File: config.mk
export PLATFORM = ihp-sg13g2
export DESIGN_NAME = trg_one_gen_flat
export DESIGN_NICKNAME = d
export VERILOG_FILES = /design/src/rtl/trg_one_gen_if.sv /design/src/rtl/trg_one_gen.sv /design/src/flat_wrapper.sv
export SDC_FILE = /design/constraint.sdc
export NUM_CORES = 1
export LEC_CHECK = 0
export BUFFER_PORTS_ARGS = -buffer_cell sg13g2_buf_4
export CAP_MARGIN = 20
export CORE_AREA = 18 18 82 85
export CTS_BUF_LIST = sg13g2_buf_2
export DETAILED_ROUTE_END_ITERATION = 6
export DIE_AREA = 0 0 100 103
export GPL_ROUTABILITY_DRIVEN = 0
export GPL_TIMING_DRIVEN = 1
export RECOVER_POWER = 50
export REMOVE_ABC_BUFFERS = 1
export SKIP_CTS_REPAIR_TIMING = 1
export SLEW_MARGIN = 30
export SYNTH_ARGS = -nofsm -noshare
export SYNTH_HDL_FRONTEND = slang
export SYNTH_SLANG_ARGS = --single-unit
File: constraint.sdc
create_clock -name CLK -period 2.49 [get_ports CLK]
set_clock_uncertainty 0.05 [all_clocks]
set_input_delay 0.498 -clock CLK [delete_from_list [all_inputs] [get_ports CLK]]
set_output_delay 0.498 -clock CLK [all_outputs]
set_load 0.005 [all_outputs]
File: src/rtl/trg_one_gen_if.sv
// rtl/trg_one_gen_if.sv - trigger source / pulse bundle for trg_one_gen.
// TRG_CNT exists only when TRG_ONE_GEN_CNT_EN is defined.
interface trg_one_gen_if;
  logic       IN;
  logic       TRG_ONE;
  logic       LEVEL;
`ifdef TRG_ONE_GEN_CNT_EN
  logic [7:0] TRG_CNT;

  modport master (output IN, input TRG_ONE, input LEVEL, input TRG_CNT);
  modport slave  (input IN, output TRG_ONE, output LEVEL, output TRG_CNT);
`else
  modport master (output IN, input TRG_ONE, input LEVEL);
  modport slave  (input IN, output TRG_ONE, output LEVEL);
`endif
endinterface

File: src/rtl/trg_one_gen.sv
// rtl/trg_one_gen.sv - synchronised, debounced single-pulse trigger generator.
// Optional pulse counter TRG_CNT enabled by macro TRG_ONE_GEN_CNT_EN.
module trg_one_gen #(
  parameter logic [7:0] DB_N = 8'h04,
  parameter logic [0:0] EDGE = 1'b0
) (
  input  logic         CLK,
  input  logic         R,
  trg_one_gen_if.slave bus
);

  localparam logic [1:0] S_LOW      = 2'd0;
  localparam logic [1:0] S_RISE_CHK = 2'd1;
  localparam logic [1:0] S_HIGH     = 2'd2;
  localparam logic [1:0] S_FALL_CHK = 2'd3;

  // A zero setting behaves as one so the terminal count never underflows.
  localparam logic [7:0] DB_LAST = (DB_N == 8'd0) ? 8'd0 : (DB_N - 8'd1);

  logic       s1;
  logic       s2;
  logic [1:0] state;
  logic [7:0] cnt;
  logic       level_q;
  logic       trg_q;
  logic       accept_rise;
  logic       accept_fall;
  logic       fire;

  always_comb begin
    accept_rise = (state == S_RISE_CHK) && s2 && (cnt == DB_LAST);
    accept_fall = (state == S_FALL_CHK) && !s2 && (cnt == DB_LAST);
    fire        = EDGE ? accept_fall : accept_rise;
  end

  always_ff @(posedge CLK) begin
    if (R) begin
      s1      <= 1'b0;
      s2      <= 1'b0;
      state   <= S_LOW;
      cnt     <= 8'd0;
      level_q <= 1'b0;
      trg_q   <= 1'b0;
    end else begin
      s1    <= bus.IN;
      s2    <= s1;
      trg_q <= fire;
      case (state)
        S_LOW: begin
          if (s2) begin
            state <= S_RISE_CHK;
            cnt   <= 8'd0;
          end
        end
        S_RISE_CHK: begin
          if (!s2) begin
            state <= S_LOW;
          end else if (cnt == DB_LAST) begin
            state   <= S_HIGH;
            level_q <= 1'b1;
          end else begin
            cnt <= cnt + 8'd1;
          end
        end
        S_HIGH: begin
          if (!s2) begin
            state <= S_FALL_CHK;
            cnt   <= 8'd0;
          end
        end
        S_FALL_CHK: begin
          if (s2) begin
            state <= S_HIGH;
          end else if (cnt == DB_LAST) begin
            state   <= S_LOW;
            level_q <= 1'b0;
          end else begin
            cnt <= cnt + 8'd1;
          end
        end
        default: state <= S_LOW;
      endcase
    end
  end

  assign bus.TRG_ONE = trg_q;
  assign bus.LEVEL   = level_q;

`ifdef TRG_ONE_GEN_CNT_EN
  logic [7:0] trg_cnt_q;

  always_ff @(posedge CLK) begin
    if (R) begin
      trg_cnt_q <= 8'd0;
    end else if (fire && (trg_cnt_q != 8'hFF)) begin
      trg_cnt_q <= trg_cnt_q + 8'd1;
    end
  end

  assign bus.TRG_CNT = trg_cnt_q;
`endif

endmodule

File: src/flat_wrapper.sv
// flat-port wrapper written by rule: the top's interface ports become plain ports
module trg_one_gen_flat 
#(
  parameter logic [7:0] DB_N = 8'h04,
  parameter logic [0:0] EDGE = 1'b0
)
  (CLK, R, bus_IN, bus_TRG_ONE, bus_LEVEL);
  trg_one_gen_if bus_i ();
  input  logic CLK;
  input  logic R;
  input wire logic [$bits(bus_i.IN)-1:0] bus_IN;
  output wire logic [$bits(bus_i.TRG_ONE)-1:0] bus_TRG_ONE;
  output wire logic [$bits(bus_i.LEVEL)-1:0] bus_LEVEL;
  assign bus_i.IN = bus_IN;
  assign bus_TRG_ONE = bus_i.TRG_ONE;
  assign bus_LEVEL = bus_i.LEVEL;
  trg_one_gen #(.DB_N(DB_N), .EDGE(EDGE)) u_core (.CLK(CLK), .R(R), .bus(bus_i));
endmodule
== After elaboration in Yosys (flattened, before gate mapping) ==
Cells that the tools add are included.
W data, S select, Z words.

* Output and inout bits: 2
* Register bits: 14
* Bits of input ports: 3
* Word-level logic and storage cells: 44

* Equal/unequal tests: 12
* Multiplexer cells: 18
* Reduce and logical (&&, ||, !) cells: 7
* Add/subtract/negate cells: 1

{| class="wikitable"
|+ Operators by type and width
! cell !! count
|-
| $mux W8 || 5
|-
| $pmux W8 S4 || 1
|-
| $mux W2 || 6
|-
| $add A8 B1 Y8 const B || 1
|-
| $eq A8 B2 Y1 const B || 1
|-
| $ne A2 B2 Y1 const B || 4
|-
| $pmux W2 S4 || 1
|-
| $reduce_and A4 Y1 || 2
|-
| $reduce_and A5 Y1 || 1
|-
| $eq A2 B2 Y1 const B || 2
|-
| $mux W1 || 4
|-
| $ne A2 B1 Y1 const B || 2
|-
| $ne A3 B2 Y1 const B || 1
|-
| $ne A3 B3 Y1 const B || 1
|-
| $eq A2 B1 Y1 const B || 1
|-
| $logic_and A1 B1 Y1 || 2
|-
| $logic_not A2 Y1 || 1
|-
| $pmux W1 S2 || 1
|-
| $reduce_bool A2 Y1 || 1
|}

== Longest topological paths before layout ==
Gate-level depths: netlist of run 1.

* Depth after elaboration: 4
* Mapped depth: 5
* Gate-level depth less buffers: 4

== Worst setup path before layout of run 1 ==
Ideal clock, no wire load.

* Path type: in2reg
* Start: input R
* End: register u_core.cnt[6]
* Path buffers: 0
* Slack: 1.496 ns
* Cell stages on the path: 4
* Required time: 2.323 ns
* Setup time: 0.117 ns
* Arrival time: 0.827 ns
* Path through: inv_1 nand3_1 o21ai_1 a21o_1

{| class="wikitable"
|+ RTL lines
! item !! line !! source
|-
| start: declaration || flat_wrapper.sv:10 || <nowiki>input logic R;</nowiki>
|-
| end signal: assignment || trg_one_gen.sv:62 || <nowiki>cnt <= cnt + 8'd1;</nowiki>
|-
| end signal: assignment || trg_one_gen.sv:78 || <nowiki>cnt <= cnt + 8'd1;</nowiki>
|-
| end: declaration || trg_one_gen.sv:23 || <nowiki>logic [7:0] cnt;</nowiki>
|}

== Worst setup path in the final report of run 1 ==
* Start: register u_core.cnt[5]
* End: register u_core.level_q, in the netlist u_core.bus.LEVEL

* Longest elaborated chain between the ends: 3
* Elaborated cells between the ends (all ways): 4
* Those cells by class: eq/ne (3); reduce/logical (1)

{| class="wikitable"
|+ Ends and longest elaborated chain
! item !! line !! source
|-
| $eq A8 B2 Y1 * || trg_one_gen.sv:58, trg_one_gen.sv:74 ||
|-
| $ne A2 B2 Y1 (no source line) || - ||
|-
| $reduce_and A5 Y1 (no source line) * || - ||
|-
| end signal: assignment || trg_one_gen.sv:42 || <nowiki>level_q <= 1'b0;</nowiki>
|-
| end signal: assignment || trg_one_gen.sv:60 || <nowiki>level_q <= 1'b1;</nowiki>
|-
| end signal: assignment || trg_one_gen.sv:76 || <nowiki>level_q <= 1'b0;</nowiki>
|-
| end: declaration || trg_one_gen.sv:24 || <nowiki>logic level_q;</nowiki>
|}

Mark *: on every way between the ends. The rest lies on a longest branch, timed or not.
A chain may end at the register's enable or synchronous reset.

==> flow_summary.json, run 1 <==
{
  "status": "complete, no violations",
  "groute.usage.overall": 0.03157,
  "cp.required_ns": 2.50,
  "tapCellCount": 0,
  "cts_sinks": 14,
  "first_pass_grt_wire_length_mm": 3.614,
  "yosys.area_share.simple": 0.2945,
  "routed_via_density": 6.019,
  "number_of_inserted_diodes": 0,
  "max_freq_ghz": 0.8239,
  "worst_path_dominant_cell_family": "simple AND/OR/NAND/NOR gates",
  "die_height_um": 103,
  "worst_setup_path_start_kind": "flop",
  "dpl_cell_area_mm2": 0.001528,
  "report.final.slew_viol_count": 0,
  "cpPeakStageDelay_ns": 0.30,
  "drive_gt1_frac": 0.05714,
  "timing.critical_path.buf_inv": 0,
  "layout_worst_path_cycle_share": 0.4874,
  "fp.dieW_um": 100,
  "detail_route.wirelength_mm": 2.106,
  "finalHoldViolCount": 0,
  "synth_seq_cells": 14,
  "total_via_count_in_the_routed_design": 632,
  "critPathCaptureType": "flop",
  "pins_over_their_fanout_limit": 0,
  "maximum_number_of_pins_on_one_net_before_global_route_repair": 9,
  "critical_path_class": "reg2reg",
  "path_cells": "or4_1 -> nor3_1 -> a21o_1 -> a21oi_2",
  "compound_gate_portion_of_the_synthesized_area": 0.1309,
  "critical_path.slowest_cell": "sg13g2_nor3_1",
  "postRouteAntennaNets": 0,
  "p_per_area_mw_per_mm2": 254.5,
  "ir_worst_vdd_uv": 1092,
  "dr.max_layer_used": "Metal5",
  "dpl.hpwl_mm": 1.593,
  "fp.dieArea_mm2": 0.01030,
  "fp-row-count": 17,
  "cts.htree.levels": 1,
  "number_of_buffers_created_by_cts": 3,
  "worst_ep_arrival_time_ns": 1.22,
  "fp.coreArea_mm2": 0.004072,
  "metal2Wirelength_mm": 1.187,
  "synth_xor_xnor_area_share": 0.02094,
  "total_leakage_power_nw": 160.8,
  "period_minus_slack_ns": 1.214,
  "drtPass1Iterations": 4,
  "synthesized_cell_area_mm2": 0.001386,
  "drv.max_cap_violation_count": 0,
  "yosys_cell_types": 27,
  "cell_chosen_for_the_clock_root": "sg13g2_buf_2",
  "avgRoutedWirePerCell_um": 20.06,
  "grt_setup_unrepaired": "no",
  "synth_comb_area_leader": "simple AND/OR/NAND/NOR gates",
  "final-setup-viol-count": 0,
  "fin_setup_tns_ns": 0,
  "insertion_delay_ns": 0.18,
  "floorplan.initialDensity": 0.3405,
  "via_count_of_the_first_global_routing_pass": 622,
  "relSlewSlack": 0.8684,
  "reg2reg_slack_ns": 1.28,
  "pin_count": 5,
  "worst_setup_hold_path_clk_slew_ns": 0.09,
  "finish.instance_area_mm2": 0.001540,
  "holdCritPathClass": "reg2reg",
  "synth_seq_area_share": 0.4948,
  "drtIter0Drc": 82,
  "worst_pin_slew_ns": 0.3300,
  "synth_cells": 83,
  "number_of_antenna_violations_at_the_first_check_in_global_routing": 0,
  "route.detailed.drc": 0,
  "grt-ovfl-total": 0,
  "ctsLongestPathBuffers": 2,
  "worstPathMaxFanout": 5,
  "port-buffer-count": 4,
  "clock_tree_from_tritoncts": "done",
  "ys_warn_count": 1,
  "syn_area_per_cell_um2": 16.70,
  "nets": 110,
  "detailroute.wirelength.metal3_um": 784,
  "ys_dominant_reg_cell": "sg13g2_dfrbpq_1",
  "synth.area.mux_share": 0,
  "route.metal4.wl_um": 130,
  "syn2layout_area_growth_pct": 11.13
}
-- synthesized netlist by cell type, types with 2 or more instances --
| library cell | n | area [um^2] |
|---|---|---|
| sg13g2_a21o_1 | 3 | 38.10 |
| sg13g2_nand3b_1 | 2 | 25.40 |
| sg13g2_nand2b_1 | 3 | 27.22 |
| sg13g2_dfrbpq_1 | 14 | 685.8 |
| sg13g2_nor4_1 | 3 | 32.66 |
| sg13g2_a21oi_1 | 7 | 63.50 |
| sg13g2_or4_1 | 4 | 58.06 |
| sg13g2_inv_1 | 5 | 27.22 |
| sg13g2_nand2_1 | 4 | 29.03 |
| sg13g2_nor2b_1 | 3 | 27.22 |
| sg13g2_o21ai_1 | 6 | 54.43 |
| sg13g2_nand3_1 | 10 | 90.72 |
| sg13g2_nor3_1 | 4 | 36.29 |
| sg13g2_and2_1 | 2 | 18.14 |
-- worst register-to-register path: stages, from the launching register on --
cell             delay [ns]
sg13g2_dfrbpq_1        0.24
sg13g2_or4_1           0.26
sg13g2_nor3_1          0.30
sg13g2_a21o_1          0.20
sg13g2_a21oi_2         0.05
-- layout by cell type, fill, tap and decap left out --
| master | netlist | layout |
|---|---|---|
| sg13g2_dfrbpq_1 | 14 | 14 |
| sg13g2_tiehi | 1 | 14 |
| sg13g2_nand2_1 | 4 | 4 |
| sg13g2_buf_2 | 1 | 3 |
| sg13g2_nand4_1 | 1 | 1 |
| sg13g2_inv_1 | 5 | 5 |
| sg13g2_nor4_1 | 3 | 3 |
| sg13g2_or4_1 | 4 | 4 |
| sg13g2_buf_4 | 1 | 1 |
| sg13g2_xor2_1 | 1 | 1 |
| sg13g2_a21o_1 | 3 | 3 |
| sg13g2_nor2b_1 | 3 | 3 |
| sg13g2_nand3b_1 | 2 | 2 |
| sg13g2_a22oi_1 | 1 | 1 |
| sg13g2_buf_1 | 0 | 6 |
| sg13g2_a21oi_1 | 7 | 7 |
| sg13g2_and2_1 | 2 | 2 |
| sg13g2_and4_2 | 1 | 1 |
| sg13g2_nor2_1 | 1 | 1 |
| sg13g2_xnor2_1 | 1 | 1 |
| sg13g2_dlygate4sd2_1 | 0 | 2 |
| sg13g2_a21oi_2 | 1 | 1 |
| sg13g2_o21ai_1 | 6 | 6 |
| sg13g2_and3_1 | 1 | 1 |
| sg13g2_nor3_1 | 4 | 5 |
| sg13g2_nand2b_1 | 3 | 3 |
| sg13g2_nand3_1 | 10 | 10 |
-- where the power goes --
group	internal [W]	total [W]	switching [W]
sequential	0.000304	0.000305	0.00000116
combinational	0.00000609	0.0000164	0.0000103
clock	0.0000244	0.0000707	0.0000462
total	0.000334	0.000392	0.0000576
-- logic make-up (layout without fill, tap and decap cells) --
family,count (synthesis),count (layout)
other,1,14
flip-flops,14,14
AO/OA/AOI/OAI,18,18
XOR/XNOR,2,2
AND/OR/NAND/NOR,40,40
buffers and inverters,8,17
-- through the flow --
stage	power [W]	cells	setup WS (ns)	hold WS, ns	util
after CTS	0.0003972	105	1.371	0.2324	0.3819
after global routing	0.0004057	105	1.201	0.2398	0.3783
after floorplan	0.0003212	93	1.477	0.1932	-
final	0.0003920	105	1.276	0.2250	0.3783
after global placement	0.0003289	102	1.280	0.2047	0.3752
after detailed placement	0.0003294	102	1.209	0.2071	0.3752
-- routing by layer --
layer	global-route usage	vias to the layer above
Metal3	0.04530	23
Metal1	-	340
Metal4	0.005067	2
Metal5	0	-
Metal2	0.07969	267
-- final timing paths --
check | from | depth (start not counted) | endpoint
max | u_core.cnt[5]$_SDFFE_PP0P_ | 4 | u_core.bus.LEVEL$_SDFFE_PP0P_
max reg2reg | u_core.cnt[5]$_SDFFE_PP0P_ | 4 | u_core.bus.LEVEL$_SDFFE_PP0P_
min reg2reg | u_core.s1$_SDFF_PP0_ | 1 | u_core.s2$_SDFF_PP0_
min | u_core.s1$_SDFF_PP0_ | 1 | u_core.s2$_SDFF_PP0_
-- final cells by class --
class	instances	area, um^2
Fill cell	270	2531
Sequential cell	14	685.8
Multi-Input combinational cell	60	611.5
Tie cell	14	101.6
Timing Repair Buffer	9	87.09
Clock buffer	3	27.22
Inverter	5	27.22
-- sequential cells by signal, summed over array words and instances (netlist names) --
register            cells
u_core.bus.LEVEL        1
u_core.bus.TRG_ONE      1
u_core.cnt              8
u_core.s1               1
u_core.s2               1
u_core.state            2
Note: power is estimated with default switching activity, not from simulation.
==> run 2: changes to the inputs <==
clock period = 1.2 ns   (was 2.49 ns; I/O delays follow)
==> flow_summary.json, run 2 (synthesis gave the netlist of run 1 again) <==
{
  "fin_setup_tns_ns": 0,
  "fp-row-count": 17,
  "finalHoldViolCount": 0,
  "detail_route.wirelength_mm": 1.999,
  "max_flop_register": "u_core.cnt",
  "most-common-layout-cells": "sg13g2_dfrbpq_1 (14), sg13g2_tiehi (14), sg13g2_nand3_1 (10)",
  "max_freq_ghz": 0.9201,
  "dpl.hpwl_mm": 1.498,
  "grt_setup_unrepaired": "no",
  "tapCellCount": 0,
  "final_cell_count_no_fill": 105,
  "ir_worst_vdd_uv": 2053,
  "total_leakage_power_nw": 159.6,
  "via_count_of_the_first_global_routing_pass": 615,
  "clock_tree_from_tritoncts": "done",
  "total_via_count_in_the_routed_design": 637,
  "number_of_buffers_created_by_cts": 3,
  "reg2reg_slack_ns": 0.11,
  "cts.htree.levels": 1,
  "placed_cells": 102,
  "route.detailed.drc": 0,
  "power.clock.fraction": 0.174,
  "die_height_um": 103,
  "area.sequential_um2": 685.8,
  "period_minus_slack_ns": 1.087,
  "reg2reg_launch_point": "u_core.cnt[3]$_SDFFE_PP0P_",
  "power.switching_fraction": 0.1416,
  "largest_register_ff_count": 8,
  "fp.dieArea_mm2": 0.01030,
  "drv.max_cap_violation_count": 0,
  "ctsLongestPathBuffers": 2,
  "r2r.worst_path.cells": 4,
  "port-buffer-count": 4,
  "report.final.slew_viol_count": 0,
  "status": "complete, no violations",
  "cpPeakStageDelay_ns": 0.25,
  "grt-ovfl-total": 0,
  "cell_chosen_for_the_clock_root": "sg13g2_buf_2",
  "avgRoutedWirePerCell_um": 19.04,
  "path_cells": "or4_1 -> or4_1 -> a21o_1 -> a21oi_2",
  "switching_power_w": 0.0001146,
  "worst_setup_path_start_kind": "flop",
  "fp.dieW_um": 100,
  "cpMostUsedCell": "sg13g2_or4_1",
  "biggestRegsByFlops": "u_core.cnt (8), u_core.state (2)",
  "regToRegEndpoint": "u_core.bus.LEVEL$_SDFFE_PP0P_",
  "relSlewSlack": 0.8948,
  "maximum_number_of_pins_on_one_net_before_global_route_repair": 9,
  "syn2layout_area_growth_pct": 11.52,
  "drtIter0Drc": 46,
  "final-setup-viol-count": 0,
  "drive_gt1_frac": 0.05714,
  "worstPathMaxFanout": 7,
  "critical_path.slowest_cell": "sg13g2_dfrbpq_1",
  "postRouteAntennaNets": 0,
  "cts_sinks": 14,
  "pin_count": 5,
  "number_of_antenna_violations_at_the_first_check_in_global_routing": 0,
  "number_of_inserted_diodes": 0,
  "p_total_w": 0.0008092,
  "groute.usage.overall": 0.03054,
  "layout_worst_path_cycle_share": 0.9057,
  "drtPass1Iterations": 4,
  "cp_num_cells": 4,
  "critPathCaptureType": "flop",
  "critPathCapture": "u_core.bus.LEVEL$_SDFFE_PP0P_",
  "worst_pin_slew_ns": 0.2638,
  "insertion_delay_ns": 0.17,
  "intPower_w": 0.0006945,
  "part_of_the_power_in_registers": 0.783,
  "pins_over_their_fanout_limit": 0,
  "floorplan.initialDensity": 0.3405,
  "timing.critical_path.buf_inv": 0,
  "num-fill-cells": 273,
  "p_per_area_mw_per_mm2": 523.5,
  "post-route-util": 0.3797,
  "worst_path_dominant_cell_family": "simple AND/OR/NAND/NOR gates",
  "worst_setup_hold_path_clk_slew_ns": 0.08,
  "fp.coreArea_mm2": 0.004072,
  "cp.required_ns": 1.21,
  "routed_via_density": 6.067,
  "worst_ep_arrival_time_ns": 1.09,
  "holdCritPathClass": "in2reg",
  "critical_path_class": "reg2reg",
  "first_pass_grt_wire_length_mm": 3.448,
  "comb_power_share": 0.043,
  "nets": 110,
  "critical_path.startpoint": "u_core.cnt[3]$_SDFFE_PP0P_",
  "multi_input_comb_area_um2": 616.9
}
## run 2: worst min path at each step
| stage | cells after the start | to | slack [ns] | startpoint |
|---|---|---|---|---|
| final | 2 | u_core.s1$_SDFF_PP0_ | 0.16 | bus_IN |
| after global routing | 2 | u_core.s1$_SDFF_PP0_ | 0.14 | bus_IN |
| after CTS | 2 | u_core.cnt[3]$_SDFFE_PP0P_ | 0.15 | R |
| after detailed placement | 1 | u_core.s2$_SDFF_PP0_ | 0.20 | u_core.s1$_SDFF_PP0_ |
| after global placement | 1 | u_core.s2$_SDFF_PP0_ | 0.20 | u_core.s1$_SDFF_PP0_ |
| after floorplan | 1 | u_core.s2$_SDFF_PP0_ | 0.19 | u_core.s1$_SDFF_PP0_ |
## run 2: power by group through the flow
stage / clock network (W) / registers (W) / logic, W
after floorplan: 0 / 0.000648 / 0.0000181
final: 0.000141 / 0.000634 / 0.0000347
after CTS: 0.000150 / 0.000633 / 0.0000360
after global routing: 0.000166 / 0.000631 / 0.0000394
after global placement: 0 / 0.000648 / 0.0000351
after detailed placement: 0 / 0.000648 / 0.0000355
## run 2: worst register-to-register path, stage delays in order (launching register included)
cell and delay [ns]:
sg13g2_dfrbpq_1 0.25, sg13g2_or4_1 0.24, sg13g2_or4_1 0.23, sg13g2_a21o_1 0.14
sg13g2_a21oi_2 0.06
## run 2: layout make-up
type,instances,share of cell area
multi-input combinational,60,0.3991
sequential,14,0.4437
inverter,5,0.01761
tie,14,0.06573
timing repair buffer,9,0.05634
clock buffer,3,0.01761
## run 2: stage by stage
step	worst slack [ns]	hold WS, ns	cell area (um^2)
final	0.1131	0.1619	1546
after global routing	0.03570	0.1402	1546
after CTS	0.1110	0.1507	1555
after detailed placement	0.1485	0.2045	1528
after global placement	0.1518	0.2005	1528
after floorplan	0.1870	0.1932	1433
## run 2: routing by layer
layer | GRT usage | routed length, um | vias to the layer above
Metal5 | 0 | 0 | -
Metal1 | - | - | 341
Metal4 | 0 | 70 | 0
Metal3 | 0.04715 | 857 | 16
Metal2 | 0.07784 | 1070 | 280
==> run 3: changes to the inputs <==
clock period = 1.31 ns   (was 1.2 ns; I/O delays follow)
==> flow_summary.json, run 3 (synthesis gave the netlist of run 1 again) <==
{
  "routed_via_density": 5.905,
  "maximum_number_of_pins_on_one_net_before_global_route_repair": 9,
  "report.final.slew_viol_count": 0,
  "most-common-layout-cells": "sg13g2_dfrbpq_1 (14), sg13g2_tiehi (14), sg13g2_nand3_1 (10)",
  "detail_route.wirelength_mm": 2.030,
  "metal2Wirelength_mm": 1.174,
  "status": "complete, no violations",
  "die_height_um": 103,
  "min_from": "R",
  "route.metal4.wl_um": 42,
  "cell_chosen_for_the_clock_root": "sg13g2_buf_2",
  "largest_register_ff_count": 8,
  "r2r.worst_path.cells": 4,
  "holdCritPathClass": "in2reg",
  "total_leakage_power_nw": 159.7,
  "max_flop_register": "u_core.cnt",
  "period_minus_slack_ns": 1.095,
  "fp.coreArea_mm2": 0.004072,
  "ir_worst_vdd_uv": 2618,
  "tapCellCount": 0,
  "ctsLongestPathBuffers": 2,
  "worstPathMaxFanout": 7,
  "worst_setup_hold_path_clk_slew_ns": 0.08,
  "final-setup-viol-count": 0,
  "first_pass_grt_wire_length_mm": 3.333,
  "groute.usage.overall": 0.02972,
  "cts.htree.levels": 1,
  "drtPass1Iterations": 5,
  "worst_pin_slew_ns": 0.2472,
  "cp.required_ns": 1.32,
  "worst_setup_path_start_kind": "flop",
  "worst_ep_arrival_time_ns": 1.10,
  "detailroute.wirelength.metal3_um": 812,
  "number_of_buffers_created_by_cts": 3,
  "clock_tree_from_tritoncts": "done",
  "number_of_antenna_violations_at_the_first_check_in_global_routing": 0,
  "port-buffer-count": 4,
  "fp-row-count": 17,
  "fp.dieArea_mm2": 0.01030,
  "drive_gt1_frac": 0.05714,
  "number_of_inserted_diodes": 0,
  "biggestRegsByFlops": "u_core.cnt (8), u_core.state (2)",
  "fp.dieW_um": 100,
  "drv.max_cap_violation_count": 0,
  "drtIter0Drc": 34,
  "grt-ovfl-total": 0,
  "grt_setup_unrepaired": "no",
  "route.detailed.drc": 0,
  "critical_path.startpoint": "u_core.cnt[3]$_SDFFE_PP0P_",
  "max_freq_ghz": 0.9135,
  "cts_sinks": 14,
  "floorplan.initialDensity": 0.3405,
  "nets": 110,
  "insertion_delay_ns": 0.18,
  "syn2layout_area_growth_pct": 12.04,
  "postRouteAntennaNets": 0,
  "p_total_w": 0.0007440,
  "reg2reg_launch_point": "u_core.cnt[3]$_SDFFE_PP0P_",
  "regToRegEndpoint": "u_core.bus.LEVEL$_SDFFE_PP0P_",
  "critical_path_class": "reg2reg",
  "critPathCaptureType": "flop",
  "relSlewSlack": 0.9014,
  "fin_setup_tns_ns": 0,
  "finalHoldViolCount": 0,
  "pins_over_their_fanout_limit": 0,
  "via_count_of_the_first_global_routing_pass": 617,
  "p_per_area_mw_per_mm2": 479.0,
  "dpl.hpwl_mm": 1.559,
  "layout_worst_path_cycle_share": 0.8356,
  "reg2reg_slack_ns": 0.22,
  "avgRoutedWirePerCell_um": 19.33,
  "pin_count": 5,
  "critPathCapture": "u_core.bus.LEVEL$_SDFFE_PP0P_",
  "total_via_count_in_the_routed_design": 620
}
run 3: layout make-up:
type	count	area, um^2
fillers	267	2518
flip-flops and latches	14	685.8
multi-input cells	60	616.9
tie cells	14	101.6
repair buffers	9	94.35
clock buffers	3	27.22
inverters	5	27.22
run 3: worst min path at each step:
stage                      endpoint  cells after the start
6_report       u_core.s2$_SDFF_PP0_                      2
5_1_grt        u_core.s2$_SDFF_PP0_                      2
4_1_cts        u_core.s2$_SDFF_PP0_                      2
3_5_place_dp   u_core.s2$_SDFF_PP0_                      1
3_3_place_gp   u_core.s2$_SDFF_PP0_                      1
2_1_floorplan  u_core.s2$_SDFF_PP0_                      1
run 3: critical path: stages, from the launching register on:
cell	delay [ns]
sg13g2_dfrbpq_1	0.25
sg13g2_or4_1	0.24
sg13g2_or4_1	0.23
sg13g2_a21o_1	0.14
sg13g2_a21oi_2	0.06
run 3: metal layers:
| metal | global-route usage | vias up | share of wire |
|---|---|---|---|
| Metal1 | - | 340 | - |
| Metal2 | 0.07508 | 272 | 0.58 |
| Metal3 | 0.04641 | 8 | 0.40 |
| Metal4 | 0 | 0 | 0.021 |
| Metal5 | 0 | - | 0 |
run 3: power by group:
part / internal, W / switching (W)
Clock: 0.0000463 / 0.0000855
Combinational: 0.0000123 / 0.0000198
Sequential: 0.000578 / 0.00000193
Total: 0.000637 / 0.000107
run 3: metrics by stage:
stage,instance area [um^2],std cells,utilization,hold slack (ns),setup slack (ns)
6_report,1553,105,0.3815,0.1752,0.2153
5_1_grt,1553,105,0.3815,0.1601,0.1565
4_1_cts,1555,105,0.3819,0.1710,0.2131
3_5_place_dp,1528,102,0.3752,0.1991,0.2487
3_3_place_gp,1528,102,0.3752,0.1990,0.2669
2_1_floorplan,1433,93,-,0.1932,0.2970
